===== src/rtl/piso_tx.sv =====
// Parallel-in serial-out transmitter: the word is accepted over valid/ready and sent one bit per clock.
// The first bit appears one cycle after acceptance; `define PISO_PARITY_EN appends an even-parity bit.
module piso_tx #(
  parameter int WIDTH     = 8,
  parameter bit MSB_FIRST = 1'b1
) (
  input  logic             clk,
  input  logic             rst,
  input  logic [WIDTH-1:0] din,
  input  logic             din_valid,
  output logic             din_ready,
  output logic             sout,
  output logic             sout_valid,
  output logic             sout_last,
  output logic             busy
);

`ifdef PISO_PARITY_EN
  localparam int FL = WIDTH + 1;
`else
  localparam int FL = WIDTH;
`endif
  localparam int CW = $clog2(WIDTH + 1);
  localparam logic [CW-1:0] LAST_CNT = CW'(FL - 1);

  typedef enum logic {IDLE, SHIFT} state_e;

  state_e           state_q, state_d;
  logic [CW-1:0]    cnt_q, cnt_d;
  logic [WIDTH-1:0] shreg_q, shreg_d;
  logic             sout_q, sout_d;
  logic             valid_q, valid_d;
  logic             last_q, last_d;
  logic             busy_q, busy_d;
  logic             at_last;
  logic             accept;
`ifdef PISO_PARITY_EN
  logic             par_q, par_d;
`endif

  // shreg holds only the bits not yet sent, with the next one at the output end
  function automatic logic head_bit(input logic [WIDTH-1:0] w);
    return MSB_FIRST ? w[WIDTH-1] : w[0];
  endfunction

  function automatic logic [WIDTH-1:0] advance(input logic [WIDTH-1:0] w);
    return MSB_FIRST ? {w[WIDTH-2:0], 1'b0} : {1'b0, w[WIDTH-1:1]};
  endfunction

  assign at_last = (state_q == SHIFT) && (cnt_q == LAST_CNT);
  assign accept  = din_valid && din_ready;

  always_ff @(posedge clk or posedge rst) begin
    if (rst) begin
      state_q <= IDLE;
      cnt_q   <= '0;
      shreg_q <= '0;
      sout_q  <= 1'b0;
      valid_q <= 1'b0;
      last_q  <= 1'b0;
      busy_q  <= 1'b0;
`ifdef PISO_PARITY_EN
      par_q   <= 1'b0;
`endif
    end else begin
      state_q <= state_d;
      cnt_q   <= cnt_d;
      shreg_q <= shreg_d;
      sout_q  <= sout_d;
      valid_q <= valid_d;
      last_q  <= last_d;
      busy_q  <= busy_d;
`ifdef PISO_PARITY_EN
      par_q   <= par_d;
`endif
    end
  end

  always_comb begin
    state_d = state_q;
    cnt_d   = cnt_q;
    shreg_d = shreg_q;
`ifdef PISO_PARITY_EN
    par_d   = accept ? ^din : par_q;
`endif
    if (accept) begin
      state_d = SHIFT;
      cnt_d   = '0;
      shreg_d = advance(din);
    end else if (state_q == SHIFT) begin
      if (at_last) begin
        state_d = IDLE;
        cnt_d   = '0;
      end else begin
        cnt_d   = cnt_q + CW'(1);
        shreg_d = advance(shreg_q);
      end
    end
  end

  always_comb begin
    din_ready = !rst && ((state_q == IDLE) || at_last);
    sout_d    = 1'b0;
    valid_d   = 1'b0;
    last_d    = 1'b0;
    busy_d    = 1'b0;
    if (accept) begin
      sout_d  = head_bit(din);
      valid_d = 1'b1;
      busy_d  = 1'b1;
    end else if ((state_q == SHIFT) && !at_last) begin
      valid_d = 1'b1;
      busy_d  = 1'b1;
      last_d  = (cnt_d == LAST_CNT);
      sout_d  = head_bit(shreg_q);
`ifdef PISO_PARITY_EN
      if (cnt_q == CW'(WIDTH - 1)) sout_d = par_q;
`endif
    end
  end

  assign sout       = sout_q;
  assign sout_valid = valid_q;
  assign sout_last  = last_q;
  assign busy       = busy_q;

endmodule

===== config.mk =====
export PLATFORM = asap7
export DESIGN_NAME = piso_tx
export DESIGN_NICKNAME = d
export VERILOG_FILES = /design/src/rtl/piso_tx.sv
export SDC_FILE = /design/constraint.sdc
export NUM_CORES = 1
export LEC_CHECK = 0
export ABC_AREA = 1
export ABC_CLOCK_PERIOD_IN_PS = 350
export BUFFER_PORTS_ARGS = -buffer_cell BUFx2_ASAP7_75t_R
export CAP_MARGIN = 20
export CORE_MARGIN = 1
export CORE_UTILIZATION = 49
export CORNER = WC
export DETAILED_ROUTE_END_ITERATION = 10
export PLACE_DENSITY_LB_ADDON = 0.08
export SYNTH_ARGS = -nofsm -noshare
export SYNTH_HDL_FRONTEND = slang
export SYNTH_SLANG_ARGS = --single-unit

===== constraint.sdc =====
# times in ps, capacitances in fF
create_clock -name clk -period 350 [get_ports clk]
set_clock_uncertainty 5 [all_clocks]
set_input_delay 17.5 -clock clk [delete_from_list [all_inputs] [get_ports clk]]
set_output_delay 17.5 -clock clk [all_outputs]
set_load 1 [all_outputs]

==> results of run 1 <==
## synth_stat cells (2+ instances only)
master	count
NAND2x1	13
OAI21x1	3
INVx1	12
DFFASRHQNx1	14
NOR2x1	4
AND2x2	9
XOR2x2	2
AOI21x1	8
INVx4	2
## sequential cells by signal, indices dropped and copies added, names as in the netlist
register   count
shreg_q        7
cnt_q          4
busy           1
sout           1
sout_last      1
## per-stage QoR
| step | total power [uW] | setup WS (ps) | cells |
|---|---|---|---|
| global route | 235 | -12.8 | 176 |
| floorplan | 143 | -0.696 | 91 |
| CTS | 219 | -1.62 | 169 |
| global placement | 170 | 11.6 | 148 |
| finish | 228 | -3.17 | 176 |
| detailed placement | 172 | 6.30 | 148 |
## worst max-delay path: stages, from the launching register on
cell         delay [ps]
DFFASRHQNx1         111
OAI21x1              48
BUFx6f               40
NAND3x2              15
NOR2x2               31
BUFx6f               38
AOI21x1              18
NAND2x1              17
## where the power goes
part	internal (uW)	switching, uW
Sequential	52.0	7.03
Clock	14.3	11.7
Combinational	75.8	66.7
Total	142	85.5
## cell type report
type / count / area (um^2)
well taps: 34 / 0.991
inverters: 15 / 0.758
multi-input cells: 46 / 5.12
tie cells: 14 / 0.612
flip-flops and latches: 14 / 5.31
repair buffers: 49 / 4.07
clock buffers: 4 / 0.394
fillers: 104 / 4.56
## worst min-delay path by stage
stage,to,cells past startpoint,start
6_report,shreg_q[4],4,din[3]
5_1_grt,shreg_q[1],4,din[0]
4_1_cts,shreg_q[1],4,din[0]
3_5_place_dp,sout,2,din[7]
3_3_place_gp,sout,2,din[7]
2_1_floorplan,busy,1,rst
## metal layers
layer | routed length (um) | part of all wire, %
M6 | 0 | 0
M5 | 12 | 5.9
M3 | 102 | 50
M4 | 14 | 6.9
M2 | 73 | 36
M7 | 0 | 0
## cell families (layout without fill, tap and decap cells)
| logic type | Yosys count | in the layout | synth area share (%) |
|---|---|---|---|
| compound gates | 13 | 13 | 13.8 |
| xor+xnor | 2 | 2 | 2.86 |
| buf+inv | 17 | 68 | 8.72 |
| flops | 14 | 14 | 47.4 |
| other cells | 1 | 14 | 0.391 |
| simple gates | 31 | 31 | 26.8 |
## timing repair
item                                    in CTS  in global routing
pin swaps                                    3                  7
hold buffers                                 9                  3
setup buffers                                7                  4
resized for setup                            3                  2
endpoints found under the setup margin       1                 13
endpoints found under the hold margin        8                  3
cloned                                       1                  0
==> qor.yml, run 1 <==
floorplan:
  die_w_um: 6.78
  io_pins: 16
  dieArea_um2: 46.0
  std_cell_rows: 17
  core-area_um2: 21.8
  die_h_um: 6.78
  initial_core_util_pct: 51.3
timing:
  fin_tns_setup_ps: -8.40
  finalSetupViolations: 5
  clock.fmax_mhz: 2830
  timing.hold.ws_ps: 0.653
  grt_setup_unrepaired: "true"
  worst_pin_slew_ps: 93.6
  layout_setup_ws_ps: -3.17
  post-route-period-util_pct: 101
  layout_min_cycle_time_ps: 353
  drv_slew: 0
  relSlewSlack_pct: 70.8
  hold_viol: 0
clock_tree:
  cts_tree: "built"
  htree_levels: 1
  cts.clk_slew.worst_paths_ps: 39
  cts_root_buf: "BUFx2"
  numCtsBuffers: 3
  clk_latency_ps: 62
  clock-sinks: 14
  clockBufferDepth: 2
global_routing:
  m3_usage_pct: 13.0
  grt_use_m4_pct: 2.41
  track_usage_pct: 6.37
  grt-busiest-layer: "M3"
  overflow: 0
  m2_usage_pct: 12.4
  grt_first_pass_wirelength_um: 352
  first_global_vias: 880
  grt_max_degree: 15
logic_synthesis:
  synth_area_leaders: "DFFASRHQNx1 47%, NAND2x1 10%, AOI21x1 8.3%, AND2x2 7.0%, INVx1 4.7%"
  ys_seq_area_share_pct: 47.4
  yosysWarnings: 1
  synth_top_area_share_pct: 47.4
  syn_avg_cell_area_um2: 0.144
  netlist_instances: 78
  async_flop_share_pct: 100
  syn-cell-area_um2: 11.2
  synth-seq-cells: 14
  synth_top_area_cell: "DFFASRHQNx1"
  synth_cell_types: 20
  synth_ff_type: "DFFASRHQNx1"
place:
  place.gp.congestion: 0.474
  placed_area_um2: 14.6
  dp_hpwl_um: 144
  io_buffer_count: 15
setup_path:
  required_ps: 380
  critPathKind: "flop to flop"
  end_kind: "flop"
  start_kind: "flop"
  reg2regPathDepth: 7
  setup.worst_path.start: "cnt_q[2]"
  r2r-end: "shreg_q[4]"
  rrSetupSlack_ps: -3
  rr_startpoint: "cnt_q[2]"
  crit_fanout: 5
  setup.worst_path.end: "shreg_q[4]"
  cp.arrival_ps: 384
detailed_routing:
  firstDrtPassIters: 2
  drc: 0
  via_count: 868
  wl_per_cell_um: 1.15
  drt_iter0_drc: 15
  vias_per_cell: 4.93
  ant_nets: 0
  wl_um: 202
cells_and_area:
  final_common_cell: "BUFx2"
  drive_gt1_share_pct: 51.4
  design_area_um2: 17.2
  final_util_pct: 79.1
  area_delta_synth_final_pct: 54.0
  n_antenna_cell: 0
  final_cell_mix: "42 x BUFx2, 14 x DFFASRHQNx1, 14 x TIEHIx1"
  fin_nets: 154
flow_run:
  maxCapViolations: 0
outcome:
  status: "complete, but fails checks"
  violations: "negative setup slack"
pwr:
  power-per-cell-area_nw_per_um2: 13200
  irDropWorstVdd_mv: 7.05
  p_leak_uw: 0.190
hold_path:
  min_path_type: "input port to flop"
No activity file was read; power rests on OpenSTA's default activity.
==> run 2, diff against run 1 <==
--- a/config.mk
+++ b/config.mk
@@ -12,6 +12,7 @@
 export CORE_MARGIN = 1
 export CORE_UTILIZATION = 49
 export CORNER = WC
+export CTS_BUF_LIST = BUFx4_ASAP7_75t_R BUFx8_ASAP7_75t_R BUFx16f_ASAP7_75t_R
 export DETAILED_ROUTE_END_ITERATION = 10
 export PLACE_DENSITY_LB_ADDON = 0.08
 export SYNTH_ARGS = -nofsm -noshare
==> qor.yml, run 2 (synthesized netlist as in run 1, its figures left out) <==
pwr:
  power_frac_clock_pct: 13.7
  comb_power_share_pct: 60.4
  internal_power_uw: 143
  irDropWorstVdd_mv: 5.86
  p_leak_uw: 0.192
  p_sw_uw: 84.4
  seqPwrFrac_pct: 25.9
  power-per-cell-area_nw_per_um2: 13000
  switching_share_pct: 37.1
clock_tree:
  numCtsBuffers: 3
  clock-sinks: 14
  cts_tree: "built"
  cts_root_buf: "BUFx4"
  clk_latency_ps: 70
  cts.clk_slew.worst_paths_ps: 27
  clockBufferDepth: 2
  htree_levels: 1
global_routing:
  first_global_vias: 910
  overflow: 0
  grt_first_pass_wirelength_um: 359
  track_usage_pct: 6.35
  m3_usage_pct: 13.6
  grt-busiest-layer: "M3"
  m2_usage_pct: 12.4
  grt_max_degree: 15
  grt_use_m4_pct: 2.12
timing:
  fin_tns_setup_ps: 0
  clock.fmax_mhz: 2860
  drv_slew: 0
  layout_min_cycle_time_ps: 350
  post-route-period-util_pct: 99.9
  worst_pin_slew_ps: 93.1
  relSlewSlack_pct: 70.9
  layout_setup_ws_ps: 0.369
  grt_setup_unrepaired: "true"
  finalSetupViolations: 0
  hold_viol: 0
  timing.hold.ws_ps: 1.46
setup_path:
  cp.arrival_ps: 327
  end_kind: "output port"
  rrSetupSlack_ps: 2
  crit_fanout: 3
  critPathKind: "flop to output port"
  required_ps: 328
  rr_startpoint: "busy"
  setup.worst_path.start: "busy"
  start_kind: "flop"
detailed_routing:
  firstDrtPassIters: 2
  wl_per_cell_um: 1.15
  via_count: 906
  drc: 0
  ant_nets: 0
  vias_per_cell: 5.01
  wl_um: 208
  drt_iter0_drc: 11
floorplan:
  std_cell_rows: 17
  io_pins: 16
  initial_core_util_pct: 51.3
  core-area_um2: 21.8
  die_h_um: 6.78
  die_w_um: 6.78
  dieArea_um2: 46.0
cells_and_area:
  fin_nets: 159
  final_util_pct: 80.3
  final_cell_mix: "45 x BUFx2, 14 x DFFASRHQNx1, 14 x TIEHIx1"
  top_regs: "shreg_q (7), cnt_q (4)"
  final_common_cell: "BUFx2"
  largest-register: "shreg_q"
  drive_gt1_share_pct: 52.4
  n_antenna_cell: 0
  stdcell_count: 181
  largest_register_ffs: 7
  area_delta_synth_final_pct: 56.4
place:
  post-place-ws_ps: 6.30
  io_buffer_count: 15
  place.gp.congestion: 0.474
  placed_cells: 148
  dp_hpwl_um: 144
flow_run:
  maxCapViolations: 0
hold_path:
  min_path_type: "input port to async pin"
outcome:
  status: "finished clean"
## run 2: cell types whose count changed in the layout (fill, tap and decap cells not counted)
| cell | change |
|---|---|
| BUFx3 | +1 |
| NOR2x1 | +1 |
| NOR2x2 | -1 |
| BUFx6f | -2 |
| BUFx2 | +3 |
| BUFx4 | +3 |
## run 2: power groups by stage
stage	registers (uW)	logic, uW	clock network, uW
after floorplan	61.2	81.8	0
after global placement	59.7	111	0
after detailed placement	60.0	112	0
after CTS	59.1	131	31.4
after global routing	59.6	143	32.2
final	59.0	138	31.2
## run 2: what timing repair did
item                                    4_1_cts  5_1_grt
resized for setup                             4        3
endpoints found under the hold margin         9        0
setup buffers                                 8        3
gates cloned                                  1        0
hold buffers                                 17        0
pin swaps                                     3        8
endpoints found under the setup margin        1       12
## run 2: metrics by stage
step           total power, uW  cell area, um^2
2_1_floorplan              143             11.8
3_3_place_gp               170             14.6
3_5_place_dp               172             14.6
4_1_cts                    222             17.2
5_1_grt                    235             17.5
6_report                   228             17.5
## run 2: final timing paths
check                                   to  cells after the start
worst max-delay path             din_ready                      6
worst min-delay path            shreg_q[1]                      3
worst max register to register    cnt_q[3]                      7
worst min register to register  shreg_q[1]                      1
max in group asynchronous       shreg_q[6]                      3
min in group clk                      busy                      5
## run 2: layout make-up
cell class	count	area (um^2)
repair buffers	54	4.30
clock buffers	4	0.481
multi-input cells	46	5.06
inverters	15	0.758
tie cells	14	0.612
well taps	34	0.991
fillers	97	4.30
flip-flops and latches	14	5.31
## run 2: critical path, cell delays in order, from the launching register on
cell	delay [ps]
DFFASRHQNx1	111
INVx4	24
OAI21x1	27
NAND2x2	27
BUFx6f	28
NOR2x1	12
BUFx3	28
## run 2: metal layers
| metal | vias up | wire length [um] |
|---|---|---|
| M1 | 356 | - |
| M3 | 46 | 111 |
| M5 | 0 | 11 |
| M2 | 489 | 64 |
| M4 | 15 | 20 |
| M7 | - | 0 |
| M6 | 0 | 0 |
==> run 3, diff against run 2 <==
--- a/config.mk
+++ b/config.mk
@@ -6,15 +6,17 @@
 export NUM_CORES = 1
 export LEC_CHECK = 0
 export ABC_AREA = 1
-export ABC_CLOCK_PERIOD_IN_PS = 350
+export ABC_CLOCK_PERIOD_IN_PS = 440
 export BUFFER_PORTS_ARGS = -buffer_cell BUFx2_ASAP7_75t_R
 export CAP_MARGIN = 20
 export CORE_MARGIN = 1
-export CORE_UTILIZATION = 49
+export CORE_UTILIZATION = 55
 export CORNER = WC
 export CTS_BUF_LIST = BUFx4_ASAP7_75t_R BUFx8_ASAP7_75t_R BUFx16f_ASAP7_75t_R
 export DETAILED_ROUTE_END_ITERATION = 10
+export MAX_ROUTING_LAYER = M5
 export PLACE_DENSITY_LB_ADDON = 0.08
+export REMOVE_ABC_BUFFERS = 1
 export SYNTH_ARGS = -nofsm -noshare
 export SYNTH_HDL_FRONTEND = slang
 export SYNTH_SLANG_ARGS = --single-unit
==> constraint.sdc (replaced) <==
# times in ps, capacitances in fF
create_clock -name clk -period 440 [get_ports clk]
set_clock_uncertainty 5 [all_clocks]
set_input_delay 22 -clock clk [delete_from_list [all_inputs] [get_ports clk]]
set_output_delay 22 -clock clk [all_outputs]
set_load 1 [all_outputs]
==> qor.yml, run 3 (synthesized netlist as in run 1, its figures left out) <==
floorplan:
  io_pins: 16
  dieArea_um2: 42.4
  initial_core_util_pct: 57.8
  std_cell_rows: 16
  core-area_um2: 19.4
  die_h_um: 6.51
  die_w_um: 6.51
cells_and_area:
  top_regs: "shreg_q (7), cnt_q (4)"
  area_delta_synth_final_pct: 36.7
  fin_nets: 137
  final_util_pct: 79.1
  final_cell_mix: "31 x BUFx2, 14 x DFFASRHQNx1, 14 x TIEHIx1"
  final_common_cell: "BUFx2"
  n_antenna_cell: 0
  largest_register_ffs: 7
  largest-register: "shreg_q"
  drive_gt1_share_pct: 42.4
  stdcell_count: 157
detailed_routing:
  drt_iter0_drc: 8
  wl_um: 161
  wl_per_cell_um: 1.03
  vias_per_cell: 4.64
  ant_nets: 0
  firstDrtPassIters: 3
  via_count: 729
  drc: 0
setup_path:
  start_kind: "flop"
  critPathKind: "flop to output port"
  end_kind: "output port"
  cp.arrival_ps: 356
  required_ps: 413
  crit_fanout: 8
clock_tree:
  clockBufferDepth: 2
  cts_resized: 0
  cts.clk_slew.worst_paths_ps: 27
  cts_setup_buffers: 0
  htree_levels: 1
  numCtsBuffers: 3
  cts_tree: "built"
  clock-sinks: 14
  clk_latency_ps: 70
  ctsHoldBuffers: 15
  cts_root_buf: "BUFx4"
timing:
  hold_viol: 0
  fin_tns_setup_ps: 0
  worst_pin_slew_ps: 141
  grt_setup_unrepaired: "false"
  relSlewSlack_pct: 56.0
  clock.fmax_mhz: 2610
  post-route-period-util_pct: 87.0
  finalSetupViolations: 0
  drv_slew: 0
  layout_min_cycle_time_ps: 383
place:
  io_buffer_count: 15
  placed_cells: 137
  place.gp.congestion: 0.533
  dp_hpwl_um: 122
pwr:
  p_leak_uw: 0.146
  irDropWorstVdd_mv: 4.36
  power-per-cell-area_nw_per_um2: 9700
outcome:
  status: "finished clean"
global_routing:
  grt_first_pass_wirelength_um: 289
  first_global_vias: 765
  grt_max_degree: 17
  overflow: 0
  track_usage_pct: 7.02
flow_run:
  maxCapViolations: 0
hold_path:
  min_path_type: "input port to flop"
## run 3: through the flow
step / setup WS [ps] / hold slack [ps] / area (um^2) / total power (uW)
floorplan: 56.7 / 15.8 / 11.5 / 111
global placement: 59.6 / 50.7 / 13.7 / 122
detailed placement: 61.3 / 51.0 / 13.7 / 123
CTS: 57.0 / 0.157 / 15.2 / 149
global route: 42.9 / 1.26 / 15.3 / 154
finish: 57.4 / 1.01 / 15.3 / 148
## run 3: per-layer routing
layer	track usage [%]	wire, um	part of all wire (%)
M2	11.2	61	38
M3	10.7	81	50
M4	2.50	12	7.5
M5	2.05	7	4.3
M6	-	0	0
M7	-	0	0
## run 3: worst paths after layout
kind / start / to / slack (ps) / cells after the start
min in group asynchronous: rst / shreg_q[4] / 24 / 4
max in group asynchronous: rst / sout_last / 374 / 4
setup / recovery: busy / din_ready / 57 / 5
hold reg to reg: shreg_q[1] / shreg_q[1] / 83 / 1
hold / removal: din[1] / shreg_q[2] / 1 / 4
setup reg to reg: busy / shreg_q[3] / 59 / 6
## run 3: final cells by class
class                           count  area, um^2
Fill cell                          90        4.05
Sequential cell                    14        5.31
Tap cell                           32       0.933
Inverter                           15       0.758
Multi-Input combinational cell     46        4.87
Timing Repair Buffer               32        2.35
Tie cell                           14       0.612
Clock buffer                        4       0.481
## run 3: power breakdown
group	switching [uW]	internal, uW	leakage [uW]
Sequential	7.27	41.5	0.0295
Combinational	40.5	34.3	0.108
Clock	9.28	15.5	0.00825
## run 3: critical path, cell delays in order, from the launching register on
cell         delay [ps]
DFFASRHQNx1         119
INVx4                28
OAI21x1              37
NAND2x2              46
NOR2x1               22
BUFx2                32
